$ cat config.mk
export PLATFORM = asap7
export DESIGN_NAME = muldiv_sequencer_flat
export DESIGN_NICKNAME = d
export VERILOG_FILES = /design/src/rtl/muldiv_sequencer_if.sv /design/src/rtl/muldiv_sequencer.sv /design/src/flat_wrapper.sv
export SDC_FILE = /design/constraint.sdc
export NUM_CORES = 1
export LEC_CHECK = 0
export BUFFER_PORTS_ARGS = -buffer_cell BUFx2_ASAP7_75t_R
export CORE_MARGIN = 1
export CORE_UTILIZATION = 57
export CORNER = WC
export CTS_BUF_LIST = BUFx2_ASAP7_75t_R
export CTS_CLUSTER_SIZE = 8
export DETAILED_ROUTE_END_ITERATION = 6
export HOLD_SLACK_MARGIN = 8.0
export PLACE_DENSITY = 0.8
export SYNTH_ARGS = -nofsm -noshare
export SYNTH_HDL_FRONTEND = slang
export SYNTH_SLANG_ARGS = --single-unit
$ cat constraint.sdc
# times in ps, capacitances in fF
create_clock -name clk_i -period 1190 [get_ports clk_i]
set_input_delay 238 -clock clk_i [delete_from_list [all_inputs] [get_ports clk_i]]
set_output_delay 238 -clock clk_i [all_outputs]
set_load 0.5 [all_outputs]
$ cat src/rtl/muldiv_sequencer_if.sv
// Bundle between the ID/EX stage and the iterative multiply/divide sequencer.
//   start_i  : ID/EX holds an M-extension op
//   op_i     : 00 MUL, 01 MULHU, 10 DIVU, 11 REMU
//   rs1_i    : multiplicand / dividend
//   rs2_i    : multiplier / divisor
//   kill_i   : flush of the EX instruction
//   stall_o  : freeze PC, IF/ID and ID/EX
//   busy_o   : sequencer not idle
//   done_o   : result_o valid this cycle
//   result_o : result, held until the next completion
// master = pipeline side, slave = sequencer side.
interface muldiv_sequencer_if #(
  parameter int unsigned XLEN = 32
);
  logic            start_i;
  logic [1:0]      op_i;
  logic [XLEN-1:0] rs1_i;
  logic [XLEN-1:0] rs2_i;
  logic            kill_i;
  logic            stall_o;
  logic            busy_o;
  logic            done_o;
  logic [XLEN-1:0] result_o;

  modport master (
    output start_i, op_i, rs1_i, rs2_i, kill_i,
    input  stall_o, busy_o, done_o, result_o
  );

  modport slave (
    input  start_i, op_i, rs1_i, rs2_i, kill_i,
    output stall_o, busy_o, done_o, result_o
  );
endinterface

$ cat src/rtl/muldiv_sequencer.sv
// Iterative unsigned multiply/divide unit for the EX stage (RV32M MUL, MULHU, DIVU, REMU).
// One bit per cycle: XLEN iterations, then a one-cycle done_o pulse carrying a registered
// result. The pipeline is stalled from the issue cycle until the DONE cycle.
// Ports:
//   clk_i : clock, rising edge
//   rst_i : asynchronous active-high reset
//   bus   : muldiv_sequencer_if.slave (start/op/operands/kill in, stall/busy/done/result out)
module muldiv_sequencer #(
  parameter int unsigned XLEN = 32
) (
  input logic                clk_i,
  input logic                rst_i,
  muldiv_sequencer_if.slave  bus
);

  localparam int unsigned CntW = (XLEN > 1) ? $clog2(XLEN) : 1;

  typedef enum logic [1:0] {
    StIdle,
    StBusy,
    StDone
  } state_e;

  state_e          state_q;
  logic [CntW-1:0] cnt_q;
  logic [1:0]      op_q;
  // Multiplicand for multiplies, divisor for divides.
  logic [XLEN-1:0] opnd_q;
  // hi: partial product high half / partial remainder.
  // lo: multiplier shifting out / dividend shifting out while quotient shifts in.
  logic [XLEN-1:0] hi_q;
  logic [XLEN-1:0] lo_q;
  logic [XLEN-1:0] result_q;
  logic            busy_q;
  logic            done_q;

  // Shift-add multiply step.
  logic [XLEN:0]   mul_sum;
  logic [XLEN-1:0] mul_hi_nxt;
  logic [XLEN-1:0] mul_lo_nxt;

  // Restoring divide step.
  logic [XLEN:0]   div_shift;
  logic            div_ge;
  logic [XLEN-1:0] div_diff;
  logic [XLEN-1:0] div_hi_nxt;
  logic [XLEN-1:0] div_lo_nxt;

  logic [XLEN-1:0] hi_nxt;
  logic [XLEN-1:0] lo_nxt;
  logic [XLEN-1:0] res_nxt;

  always_comb begin
    mul_sum    = {1'b0, hi_q} + (lo_q[0] ? {1'b0, opnd_q} : '0);
    // Shift {carry, hi, lo} right by one.
    mul_hi_nxt = mul_sum[XLEN:1];
    mul_lo_nxt = {mul_sum[0], lo_q[XLEN-1:1]};
  end

  always_comb begin
    // Shift {rem, quo} left, pulling in the next dividend MSB from lo.
    div_shift  = {hi_q, lo_q[XLEN-1]};
    div_ge     = div_shift >= {1'b0, opnd_q};
    // When div_ge holds the difference always fits in XLEN bits.
    div_diff   = div_shift[XLEN-1:0] - opnd_q;
    div_hi_nxt = div_ge ? div_diff : div_shift[XLEN-1:0];
    div_lo_nxt = {lo_q[XLEN-2:0], div_ge};
  end

  // A zero divisor needs no special case: every compare succeeds, so the quotient fills
  // with ones and the remainder ends up equal to the dividend.
  always_comb begin
    hi_nxt  = op_q[1] ? div_hi_nxt : mul_hi_nxt;
    lo_nxt  = op_q[1] ? div_lo_nxt : mul_lo_nxt;
    // MUL/DIVU take the low register, MULHU/REMU the high one.
    res_nxt = op_q[0] ? hi_nxt : lo_nxt;
  end

  always_ff @(posedge clk_i or posedge rst_i) begin
    if (rst_i) begin
      state_q  <= StIdle;
      cnt_q    <= '0;
      op_q     <= '0;
      opnd_q   <= '0;
      hi_q     <= '0;
      lo_q     <= '0;
      result_q <= '0;
      busy_q   <= 1'b0;
      done_q   <= 1'b0;
    end else begin
      unique case (state_q)
        StIdle: begin
          done_q <= 1'b0;
          if (bus.start_i && !bus.kill_i) begin
            op_q  <= bus.op_i;
            cnt_q <= CntW'(XLEN - 1);
            hi_q  <= '0;
            if (bus.op_i[1]) begin
              lo_q   <= bus.rs1_i;
              opnd_q <= bus.rs2_i;
            end else begin
              lo_q   <= bus.rs2_i;
              opnd_q <= bus.rs1_i;
            end
            busy_q  <= 1'b1;
            state_q <= StBusy;
          end
        end
        StBusy: begin
          if (bus.kill_i) begin
            busy_q  <= 1'b0;
            state_q <= StIdle;
          end else begin
            hi_q <= hi_nxt;
            lo_q <= lo_nxt;
            if (cnt_q == '0) begin
              result_q <= res_nxt;
              done_q   <= 1'b1;
              state_q  <= StDone;
            end else begin
              cnt_q <= cnt_q - 1'b1;
            end
          end
        end
        StDone: begin
          // start_i here still belongs to the instruction just completed.
          done_q  <= 1'b0;
          busy_q  <= 1'b0;
          state_q <= StIdle;
        end
        default: begin
          done_q  <= 1'b0;
          busy_q  <= 1'b0;
          state_q <= StIdle;
        end
      endcase
    end
  end

  // Issue-cycle term lets ID/EX hold the instruction while operands are latched.
  assign bus.stall_o  = ~rst_i & (((state_q == StIdle) & bus.start_i & ~bus.kill_i) |
                                  (state_q == StBusy));
  assign bus.busy_o   = busy_q;
  assign bus.done_o   = done_q;
  assign bus.result_o = result_q;

endmodule

$ cat src/flat_wrapper.sv
// flat-port wrapper written by rule: the top's interface ports become plain ports
module muldiv_sequencer_flat 
#(
  parameter int unsigned XLEN = 32
)
  (clk_i, rst_i, bus_start_i, bus_op_i, bus_rs1_i, bus_rs2_i, bus_kill_i, bus_stall_o, bus_busy_o, bus_done_o, bus_result_o);
  muldiv_sequencer_if #(.XLEN(XLEN)) bus_i ();
  input logic clk_i;
  input logic rst_i;
  input wire logic [$bits(bus_i.start_i)-1:0] bus_start_i;
  input wire logic [$bits(bus_i.op_i)-1:0] bus_op_i;
  input wire logic [$bits(bus_i.rs1_i)-1:0] bus_rs1_i;
  input wire logic [$bits(bus_i.rs2_i)-1:0] bus_rs2_i;
  input wire logic [$bits(bus_i.kill_i)-1:0] bus_kill_i;
  output wire logic [$bits(bus_i.stall_o)-1:0] bus_stall_o;
  output wire logic [$bits(bus_i.busy_o)-1:0] bus_busy_o;
  output wire logic [$bits(bus_i.done_o)-1:0] bus_done_o;
  output wire logic [$bits(bus_i.result_o)-1:0] bus_result_o;
  assign bus_i.start_i = bus_start_i;
  assign bus_i.op_i = bus_op_i;
  assign bus_i.rs1_i = bus_rs1_i;
  assign bus_i.rs2_i = bus_rs2_i;
  assign bus_i.kill_i = bus_kill_i;
  assign bus_stall_o = bus_i.stall_o;
  assign bus_busy_o = bus_i.busy_o;
  assign bus_done_o = bus_i.done_o;
  assign bus_result_o = bus_i.result_o;
  muldiv_sequencer #(.XLEN(XLEN)) u_core (.clk_i(clk_i), .rst_i(rst_i), .bus(bus_i));
endmodule
==> results.ini, run 1 <==
[detailed_routing]
drtIter0Drc=594
finalWirelength_um=5590
vias=17900
drt-pass1-iter-count=4
drc_errors=0
via_per_inst=8.74
drtAntennaViolNets=0
wl_per_cell_um=2.72

[hold_path]
hold_depth=1
hold_path.class=flop to flop
worstHoldStart=u_core.cnt_q[3]
hold_end=u_core.cnt_q[3]

[setup_path]
crit_path_cell_trace=BUFx5, INVx1, OAI21x1, OA31x2, OR4x1, OA211x2, NOR2x1, AO21x1, AO221x1, XNOR2x2, AO21x1, AOI221x1
critPathRequiredTime_ps=1300
path_max_fanout=50
reg2reg_depth=12
crit_path_top_delay_cell=DFFASRHQNx1
critical_path.most_common_cell=AO21x1
rr_endpoint=u_core.bus.result_o[28]
end_kind=flop
path_class=flop to flop
reg2reg_slack_ps=279
cp.arrival_ps=1022
startpoint_type=flop
slowest_delay_ps=125
r2r_start=u_core.lo_q[0]

[floorplanning]
die_h_um=21.6
io_pins=105
initial_core_util_pct=57.6
num_rows=72
die_area_um2=465
core-area_um2=379
die_x_um=21.6

[run]
cap_violations=0

[logic_synthesis]
synth-seq-area-share_pct=24.1
synthTopCellsByCount=160 x INVx1, 148 x AND2x2, 139 x DFFASRHQNx1
yosysMostFrequentCell=INVx1
synth_area_leaders=DFFASRHQNx1 24%, XNOR2x2 8.7%, AND2x2 5.9%
synth_cell_types=45
yosys_warnings=1
syn-mean-instance-area_um2=0.124
ys_seq_elements=139
synth_top_cell_area_share_pct=24.1
ys_async_sr_fraction_pct=100
syn_area_um2=218
synth_flop_cell=DFFASRHQNx1
syn_inst=1767
yosysTopAreaCell=DFFASRHQNx1

[clock_tree]
cts_max_level=4
cts_resized=0
worst_skew_pair.late_latency_ps=146
clockRootBuffer=BUFx2
postCtsSetupBuffers=0
clockBufferDepth=2
clock-sinks=139
cts_tree=built
hold_buffers=0
clk_pin_slew_ps=62
numCtsBuffers=17

[place]
dp.cells=2018
place.gp.congestion=0.705
dpl.hpwl_um=4160
numPortBuffers=104

[final_layout]
nets=1965
diodes=0
area.growth.synth_to_final_pct=4.78
stdcell_count=2050
drive_gt1_share_pct=36.4

[grt]
grt_pass1_wl_um=8440
grt_max_degree=75
grt_usage_pct=14.5
grt_pass1_vias=15500
grt_overflow=0

[timing]
maxSlewViolCount=0
worst_slew_pin_slew_ps=261
setup_tns_ps=0
relSlewSlack_pct=18.4
max_freq_ghz=1.10
clock_skew_ps=13.5
fin_crit_sh_pct=76.6
rsz0062_at_grt=no
fin_crit_ps=911
setup_viol=0
final_hold_viol_count=0

[run_status]
outcome=finished clean

[power_and_ir_drop]
ir_drop_mv=1.16
power.leakage_nw=2410
cellPowerDensity_nw_per_um2=3120

critical path: cells and delay by family (launching register included):
family / cells / cell delay, ps
compound gates: 7 / 352
buf+inv: 2 / 208
flops: 1 / 125
simple gates: 2 / 95
xor+xnor: 1 / 57
layout make-up:
class	count	area, µm²
tie cells	139	6.08
fillers	1997	150
clock inverters	15	1.68
well taps	144	4.20
repair buffers	122	9.19
multi-input cells	1310	146
inverters	164	7.35
clock buffers	17	1.24
flip-flops and latches	139	52.7
per-layer routing:
layer | wire length (µm) | track usage (%) | up-vias
M2 | 1870 | 35.5 | 9769
M7 | 5 | 0.0975 | -
M4 | 972 | 5.04 | 143
M1 | - | - | 6302
M5 | 122 | 3.02 | 8
M3 | 2610 | 27.4 | 1682
M6 | 7 | 0.149 | 4
layout by cell type (no fill, tap or decap), types with 12 or more instances in the layout:
cell         synthesis  final
OR2x2               34     34
MAJx2               26     26
AND4x1              24     24
AND2x2             148    148
AOI221x1            15     15
OA21x2              73     73
AO32x1              22     22
OAI21x1             77     77
OR3x1               41     41
OR4x1               12     12
XOR2x2              14     14
OA211x2             91     91
INVx1              160    156
BUFx2              133    130
TIEHIx1              1    139
DFFASRHQNx1        139    139
NAND2x1            118    118
AO22x1              19     19
AND3x1              69     69
AO21x1             133    132
INVx2                4     14
AOI21x1             54     54
XNOR2x2            119    119
AO221x1             54     54
NOR2x1              86     86
state kept, by name, summed over array words and instances (netlist names):
signal,count
u_core.state_q,2
u_core.opnd_q,32
u_core.bus.done_o,1
u_core.bus.result_o,32
u_core.lo_q,32
u_core.hi_q,32
u_core.op_q,2
u_core.bus.busy_o,1
u_core.cnt_q,5
metrics by stage:
stage	setup WS (ps)	total power [W]	hold WS [ps]	cell area (µm²)	util, %
4_1_cts	296	0.000704	81.5	229	60.4
6_report	279	0.000714	81.4	229	60.4
3_5_place_dp	305	0.000643	83.5	226	59.6
5_1_grt	263	0.000735	83.6	229	60.4
3_3_place_gp	312	0.000639	82.8	226	59.6
2_1_floorplan	217	0.000602	78.8	224	-
worst max-delay path by stage:
stage | end | slack [ps] | startpoint | cells after the start
2_1_floorplan | u_core.bus.result_o[23] | 217 | u_core.lo_q[0] | 18
3_3_place_gp | u_core.hi_q[31] | 312 | u_core.hi_q[9] | 11
3_5_place_dp | u_core.bus.result_o[31] | 305 | u_core.hi_q[9] | 11
4_1_cts | u_core.bus.result_o[31] | 296 | u_core.hi_q[9] | 11
5_1_grt | u_core.hi_q[31] | 263 | u_core.hi_q[9] | 11
6_report | u_core.bus.result_o[28] | 279 | u_core.lo_q[0] | 12
report_power, final:
part	total (W)	switching, W	internal [W]	leakage, nW
registers	0.000185	0.0000597	0.000125	346
clock network	0.0000616	0.0000450	0.0000166	35.5
logic	0.000468	0.000226	0.000240	2030
total	0.000714	0.000331	0.000381	2410
cells by family (layout without fill, tap and decap cells):
group / Yosys count / count (layout) / synth area share (%)
fa+ha+maj: 28 / 28 / 1.75
flops: 139 / 139 / 24.1
compound gates: 590 / 590 / 32.2
xor+xnor: 136 / 136 / 10.0
other cells: 1 / 139 / 0.0200
buf+inv: 317 / 318 / 8.82
simple gates: 556 / 556 / 23.1
No activity file was read; power rests on OpenSTA's default activity.
==> inputs of run 2 (changes only) <==
Settings changed: ABC_AREA set to 1, CORE_UTILIZATION 57 to 64, PLACE_DENSITY 0.8 to 0.85.
Clock period 1190 ps to 934 ps, I/O delays scaled along.
==> results.ini, run 2 <==
[timing]
max_freq_ghz=1.25  ; +14%
setup_tns_ps=0  ; unchanged
fin_crit_sh_pct=85.5  ; +8.9 points
clock_skew_ps=14.2  ; +0.666 ps
hold_ws_ps=68.8  ; -12.6 ps
relSlewSlack_pct=10.5  ; -8.0 points
setup_viol=0  ; unchanged
final_hold_viol_count=0  ; unchanged
fin_crit_ps=798  ; -113 ps
maxSlewViolCount=0  ; unchanged
rsz0062_at_grt=no
worst_slew_pin_slew_ps=286  ; +25.5 ps

[floorplanning]
core-area_um2=359  ; -5.2%
initial_core_util_pct=64.9  ; +7.3 points
die_h_um=21.1  ; -2.3%
die_x_um=21.1  ; -2.3%
die_area_um2=444  ; -4.5%
num_rows=70  ; -2.8%
io_pins=105  ; unchanged

[clock_tree]
postCtsSetupBuffers=0  ; unchanged
worst_skew_pair.late_latency_ps=137  ; -9 ps
clockRootBuffer=BUFx2
clk_pin_slew_ps=62  ; about the same
numCtsBuffers=17  ; unchanged
cts_tree=built
clockBufferDepth=2  ; unchanged
clock-sinks=139  ; unchanged
cts_resized=0  ; unchanged
hold_buffers=0  ; unchanged
cts_max_level=4  ; unchanged

[logic_synthesis]
syn-mean-instance-area_um2=0.114  ; -8.1%
yosysMostFrequentCell=NOR2x1
synth_flop_cell=DFFASRHQNx1
synth_cell_types=37  ; -18%
syn_inst=2053  ; +16%
yosysTopAreaCell=DFFASRHQNx1
ys_seq_elements=139  ; unchanged
synth-seq-area-share_pct=22.6  ; -1.5 points
synthTopCellsByCount=301 x NOR2x1, 290 x INVx1, 235 x NAND2x1
yosys_warnings=1  ; unchanged
synth_top_cell_area_share_pct=22.6  ; -1.5 points
syn_area_um2=233  ; +6.8%
synth_area_leaders=DFFASRHQNx1 23%, NOR2x1 11%, OAI21x1 9.5%
ys_async_sr_fraction_pct=100  ; unchanged

[final_layout]
stdcell_area_um2=245  ; +7.3%
area.growth.synth_to_final_pct=5.33
layout_commonest_cell=NOR2x1
diodes=0  ; unchanged
drive_gt1_share_pct=20.2  ; -16 points
nets=2298  ; +17%
most-common-layout-cells=301 x NOR2x1, 285 x INVx1, 235 x NAND2x1

[setup_path]
crit_family=simple AND/OR/NAND/NOR gates
cp.arrival_ps=909  ; -113 ps
path_class=flop to flop
path_max_fanout=26  ; -48%
crit_path_top_delay_cell=DFFASRHQNx1
crit_buf_inv=3  ; +1
critical_path.most_common_cell=NAND2x1
reg2reg_slack_ps=136  ; -143 ps
startpoint=u_core.lo_q[0]
rr_endpoint=u_core.bus.result_o[29]
startpoint_type=flop
worst-path-stages=15  ; +3
crit_end=u_core.bus.result_o[29]
reg2reg_depth=15  ; +3
critPathRequiredTime_ps=1044  ; -256 ps
crit_path_cell_trace=BUFx2, NOR2x1, XOR2x2, NOR2x2, NAND2x1, INVx1, AOI21x1, AOI21x1, OAI21x1, INVx1, NAND2x1, NAND2x1, NAND2x1, OAI21x1, NAND2x2
r2r_start=u_core.lo_q[0]
end_kind=flop
slowest_delay_ps=169  ; +44 ps

[run_status]
outcome=finished clean

[place]
dpl-instance-area_um2=243  ; +7.6%
dpl.hpwl_um=4600  ; +11%
place.gp.congestion=0.697  ; -1.1%
numPortBuffers=104  ; unchanged

[detailed_routing]
vias=18500  ; +3.5%
wl_per_cell_um=2.38  ; -13%
drc_errors=0  ; unchanged
wl_m2_um=1810  ; -3.0%
wl_m4_um=955  ; -1.7%
drt-pass1-iter-count=6  ; +2
m3RoutedLength_um=2780  ; +6.4%
via_per_inst=7.79  ; -11%
finalWirelength_um=5670  ; +1.5%
drtAntennaViolNets=0  ; unchanged
drtIter0Drc=462  ; -22%

[grt]
m2_usage_pct=36.7  ; +1.2 points
grt_pass1_vias=16500  ; +6.7%
busiest_layer=M2
grt_overflow=0  ; unchanged
grt_usage_pct=15.5  ; +1.1 points
use_m4_pct=5.12  ; +0.080 points
grt_max_degree=74  ; -1.3%
grt_pass1_wl_um=8650  ; +2.4%
grt.m3_usage_pct=31.4  ; +3.9 points

[power_and_ir_drop]
power.leakage_nw=2500  ; +3.6%
ir_drop_mv=1.72  ; +48%
cellPowerDensity_nw_per_um2=4710  ; +51%

[run]
cap_violations=0  ; unchanged

[hold_path]
hold_path.class=input pin to asynchronous set/reset pin

[run 2: changes by cell type after synthesis, sizes merged, moves of 54 or more]
| cell | change |
|---|---|
| NOR2 | +231 |
| NAND2 | +132 |
| INV | +131 |
| OAI21 | +113 |
| AOI21 | +100 |
| XNOR2 | -99 |
| AO21 | +91 |
| AND2 | -73 |
| OA211 | -61 |
| XOR2 | +54 |
[run 2: metrics by stage]
| stage | util [%] | std cells | setup WS (ps) | total power, W |
|---|---|---|---|---|
| 6_report | 68.3 | 2379 | 136 | 0.00116 |
| 5_1_grt | 68.3 | 2379 | 114 | 0.00119 |
| 4_1_cts | 68.3 | 2379 | 146 | 0.00114 |
| 3_5_place_dp | 67.7 | 2347 | 153 | 0.00107 |
| 3_3_place_gp | 67.7 | 2347 | 171 | 0.00106 |
| 2_1_floorplan | - | 2191 | 144 | 0.000991 |
[run 2: kinds of logic after synthesis]
family                     count (synthesis)  synth area share [%]
DFF                                      139                  22.6
and+or+nand+nor                          706                  28.0
buffers and inverters                    405                  9.81
xor gates and xnor gates                  91                  6.26
other                                      1                0.0188
AOI/OAI and AO/OA                        707                  33.0
adders and majority gates                  4                 0.288
[run 2: worst min path at each step]
stage | cells past startpoint | to | startpoint | slack [ps]
after floorplan | 1 | u_core.cnt_q[3] | u_core.cnt_q[3] | 79
after global placement | 1 | u_core.cnt_q[3] | u_core.cnt_q[3] | 81
after detailed placement | 1 | u_core.cnt_q[3] | u_core.cnt_q[3] | 82
after CTS | 2 | u_core.bus.done_o | rst_i | 69
after global routing | 2 | u_core.bus.done_o | rst_i | 59
final | 2 | u_core.bus.done_o | rst_i | 69
[run 2: where the power goes]
| group | internal, W | leakage, nW | switching (W) |
|---|---|---|---|
| sequential | 0.000164 | 342 | 0.0000626 |
| clock | 0.0000209 | 32.8 | 0.0000540 |
| combinational | 0.000332 | 2120 | 0.000521 |
| total | 0.000517 | 2500 | 0.000637 |
[run 2: area by class of cell]
| cell class | count | area [µm²] |
|---|---|---|
| well taps | 140 | 4.08 |
| repair buffers | 126 | 9.65 |
| multi-input cells | 1508 | 157 |
| flip-flops and latches | 139 | 52.7 |
| inverters | 295 | 13.1 |
| fillers | 1860 | 114 |
| tie cells | 139 | 6.08 |
| clock buffers | 19 | 1.39 |
| clock inverters | 13 | 0.991 |
[run 2: per-layer routing]
metal | up-vias | share of wire [%]
M2 | 9860 | 32
M3 | 1672 | 49
M1 | 6854 | -
M7 | - | 0
M6 | 0 | 0.16
M5 | 6 | 2.0
M4 | 137 | 17
==> inputs of run 3 (changes only) <==
Settings changed: BUFFER_PORTS_ARGS -buffer_cell BUFx2_ASAP7_75t_R to -buffer_cell BUFx4_ASAP7_75t_R.
==> results.ini, run 3 (synthesis results as in run 2) <==
[run_status]
outcome=finished clean

[hold_path]
hold_path.class=input pin to asynchronous set/reset pin

[clock_tree]
clockRootBuffer=BUFx2
clockBufferDepth=2  ; unchanged
worst_skew_pair.late_latency_ps=137  ; about the same
cts_resized=0  ; unchanged
hold_buffers=0  ; unchanged
clk_pin_slew_ps=61  ; about the same
postCtsSetupBuffers=0  ; unchanged
clock-sinks=139  ; unchanged
numCtsBuffers=17  ; unchanged
cts_max_level=4  ; unchanged
cts_tree=built

[detailed_routing]
drtAntennaViolNets=0  ; unchanged
drtIter0Drc=521  ; +13%
finalWirelength_um=5680  ; +0.19%
via_per_inst=7.81  ; +0.24%
vias=18600  ; +0.24%
wl_per_cell_um=2.39  ; +0.19%
drc_errors=0  ; unchanged
drt-pass1-iter-count=4  ; -2

[place]
dpl.hpwl_um=4620  ; +0.23%
numPortBuffers=104  ; unchanged
dp.cells=2347  ; unchanged
place.gp.congestion=0.697  ; about the same

[power_and_ir_drop]
ir_drop_mv=1.93  ; +12%
power.leakage_nw=2570  ; +3.1%
cellPowerDensity_nw_per_um2=4680  ; -0.78%

[setup_path]
cp.arrival_ps=913  ; +4 ps
path_max_fanout=26  ; unchanged
startpoint_type=flop
reg2reg_depth=15  ; unchanged
startpoint=u_core.lo_q[0]
rr_endpoint=u_core.bus.result_o[29]
crit_path_cell_trace=BUFx2, NOR2x1, XOR2x2, NOR2x2, NAND2x1, INVx1, AOI21x1, AOI21x1, OAI21x1, INVx1, NAND2x1, NAND2x1, NAND2x1, OAI21x1, NAND2x2
reg2reg_slack_ps=129  ; -7 ps
slowest_delay_ps=174  ; +5 ps
path_class=flop to flop
crit_end=u_core.bus.result_o[29]
end_kind=flop
critical_path.most_common_cell=NAND2x1
crit_path_top_delay_cell=DFFASRHQNx1
r2r_start=u_core.lo_q[0]
critPathRequiredTime_ps=1042  ; -3 ps

[final_layout]
layout_commonest_cell=NOR2x1
most-common-layout-cells=301 x NOR2x1, 285 x INVx1, 235 x NAND2x1
diodes=0  ; unchanged
nets=2298  ; unchanged
stdcell_count=2379  ; unchanged
area.growth.synth_to_final_pct=6.58
drive_gt1_share_pct=20.2  ; unchanged
fill_cells=1962  ; +5.5%

[timing]
fin_crit_ps=805  ; +6.89 ps
clock_skew_ps=14.5  ; +0.379 ps
final_hold_viol_count=0  ; unchanged
relSlewSlack_pct=9.86  ; -0.61 points
rsz0062_at_grt=no
worst_slew_pin_slew_ps=288  ; +1.96 ps
max_freq_ghz=1.24  ; -0.86%
setup_viol=0  ; unchanged
fin_crit_sh_pct=86.2  ; +0.74 points
maxSlewViolCount=0  ; unchanged
setup_tns_ps=0  ; unchanged

[grt]
use_m4_pct=4.33  ; -0.79 points
grt_usage_pct=15.5  ; about the same
busiest_layer=M2
grt_pass1_wl_um=8640  ; about the same
grt.m3_usage_pct=31.2  ; -0.14 points
grt_pass1_vias=16500  ; +0.073%
m2_usage_pct=37.5  ; +0.77 points
grt_max_degree=77  ; +4.1%
grt_overflow=0  ; unchanged

[floorplanning]
core-area_um2=359  ; unchanged
io_pins=105  ; unchanged
die_h_um=21.1  ; unchanged
initial_core_util_pct=64.9  ; unchanged
die_area_um2=444  ; unchanged
num_rows=70  ; unchanged
die_x_um=21.1  ; unchanged

[run]
cap_violations=0  ; unchanged

-- run 3: cell count changes in the layout (fill, tap and decap cells not counted), sizes merged --
cell  change
BUF       -2
INV       +2
-- run 3: area by class of cell --
| class | count | area [µm²] | area share, % |
|---|---|---|---|
| well taps | 140 | 4.08 | 1.64 |
| inverters | 295 | 13.1 | 5.29 |
| tie cells | 139 | 6.08 | 2.45 |
| repair buffers | 126 | 12.4 | 5.00 |
| multi-input cells | 1508 | 157 | 63.4 |
| flip-flops and latches | 139 | 52.7 | 21.2 |
| clock inverters | 15 | 1.27 | 0.511 |
| clock buffers | 17 | 1.24 | 0.499 |
-- run 3: how the worst min path moves through the flow --
| stage | from | end | slack, ps | depth (start not counted) |
|---|---|---|---|---|
| floorplan | u_core.cnt_q[3] | u_core.cnt_q[3] | 79 | 1 |
| global placement | u_core.cnt_q[3] | u_core.cnt_q[3] | 81 | 1 |
| detailed placement | u_core.bus.result_o[2] | u_core.bus.result_o[2] | 84 | 1 |
| CTS | rst_i | u_core.bus.done_o | 77 | 2 |
| global route | rst_i | u_core.bus.done_o | 65 | 2 |
| finish | rst_i | u_core.bus.done_o | 78 | 2 |
-- run 3: routing by layer --
layer / routed length (µm) / vias up
M1: - / 6854
M3: 2750 / 1649
M2: 1870 / 9935
M7: 5 / -
M5: 117 / 6
M6: 2 / 2
M4: 935 / 127
-- run 3: through the flow --
stage / instance area (µm²) / power, W / hold WS [ps] / util, % / setup slack [ps]
2_1_floorplan: 239 / 0.000991 / 78.7 / - / 144
3_3_place_gp: 246 / 0.00106 / 80.7 / 68.4 / 160
3_5_place_dp: 246 / 0.00107 / 84.2 / 68.4 / 149
4_1_cts: 248 / 0.00115 / 77.0 / 69.1 / 141
5_1_grt: 248 / 0.00120 / 65.2 / 69.1 / 107
6_report: 248 / 0.00116 / 77.6 / 69.1 / 129
-- run 3: power by group --
| part | switching, W | total, W | internal (W) | leakage (nW) |
|---|---|---|---|---|
| clock | 0.0000558 | 0.0000769 | 0.0000211 | 36.2 |
| sequential | 0.0000628 | 0.000227 | 0.000164 | 342 |
| combinational | 0.000521 | 0.000858 | 0.000335 | 2190 |
-- run 3: worst max-delay path, delay by kind of cell, from the launching register on --
family                 cells  cell delay [ps]
AND/OR/NAND/NOR            7              232
buffers and inverters      3              169
XOR/XNOR                   1               75
flip-flops                 1              174
AO/OA/AOI/OAI              4              123
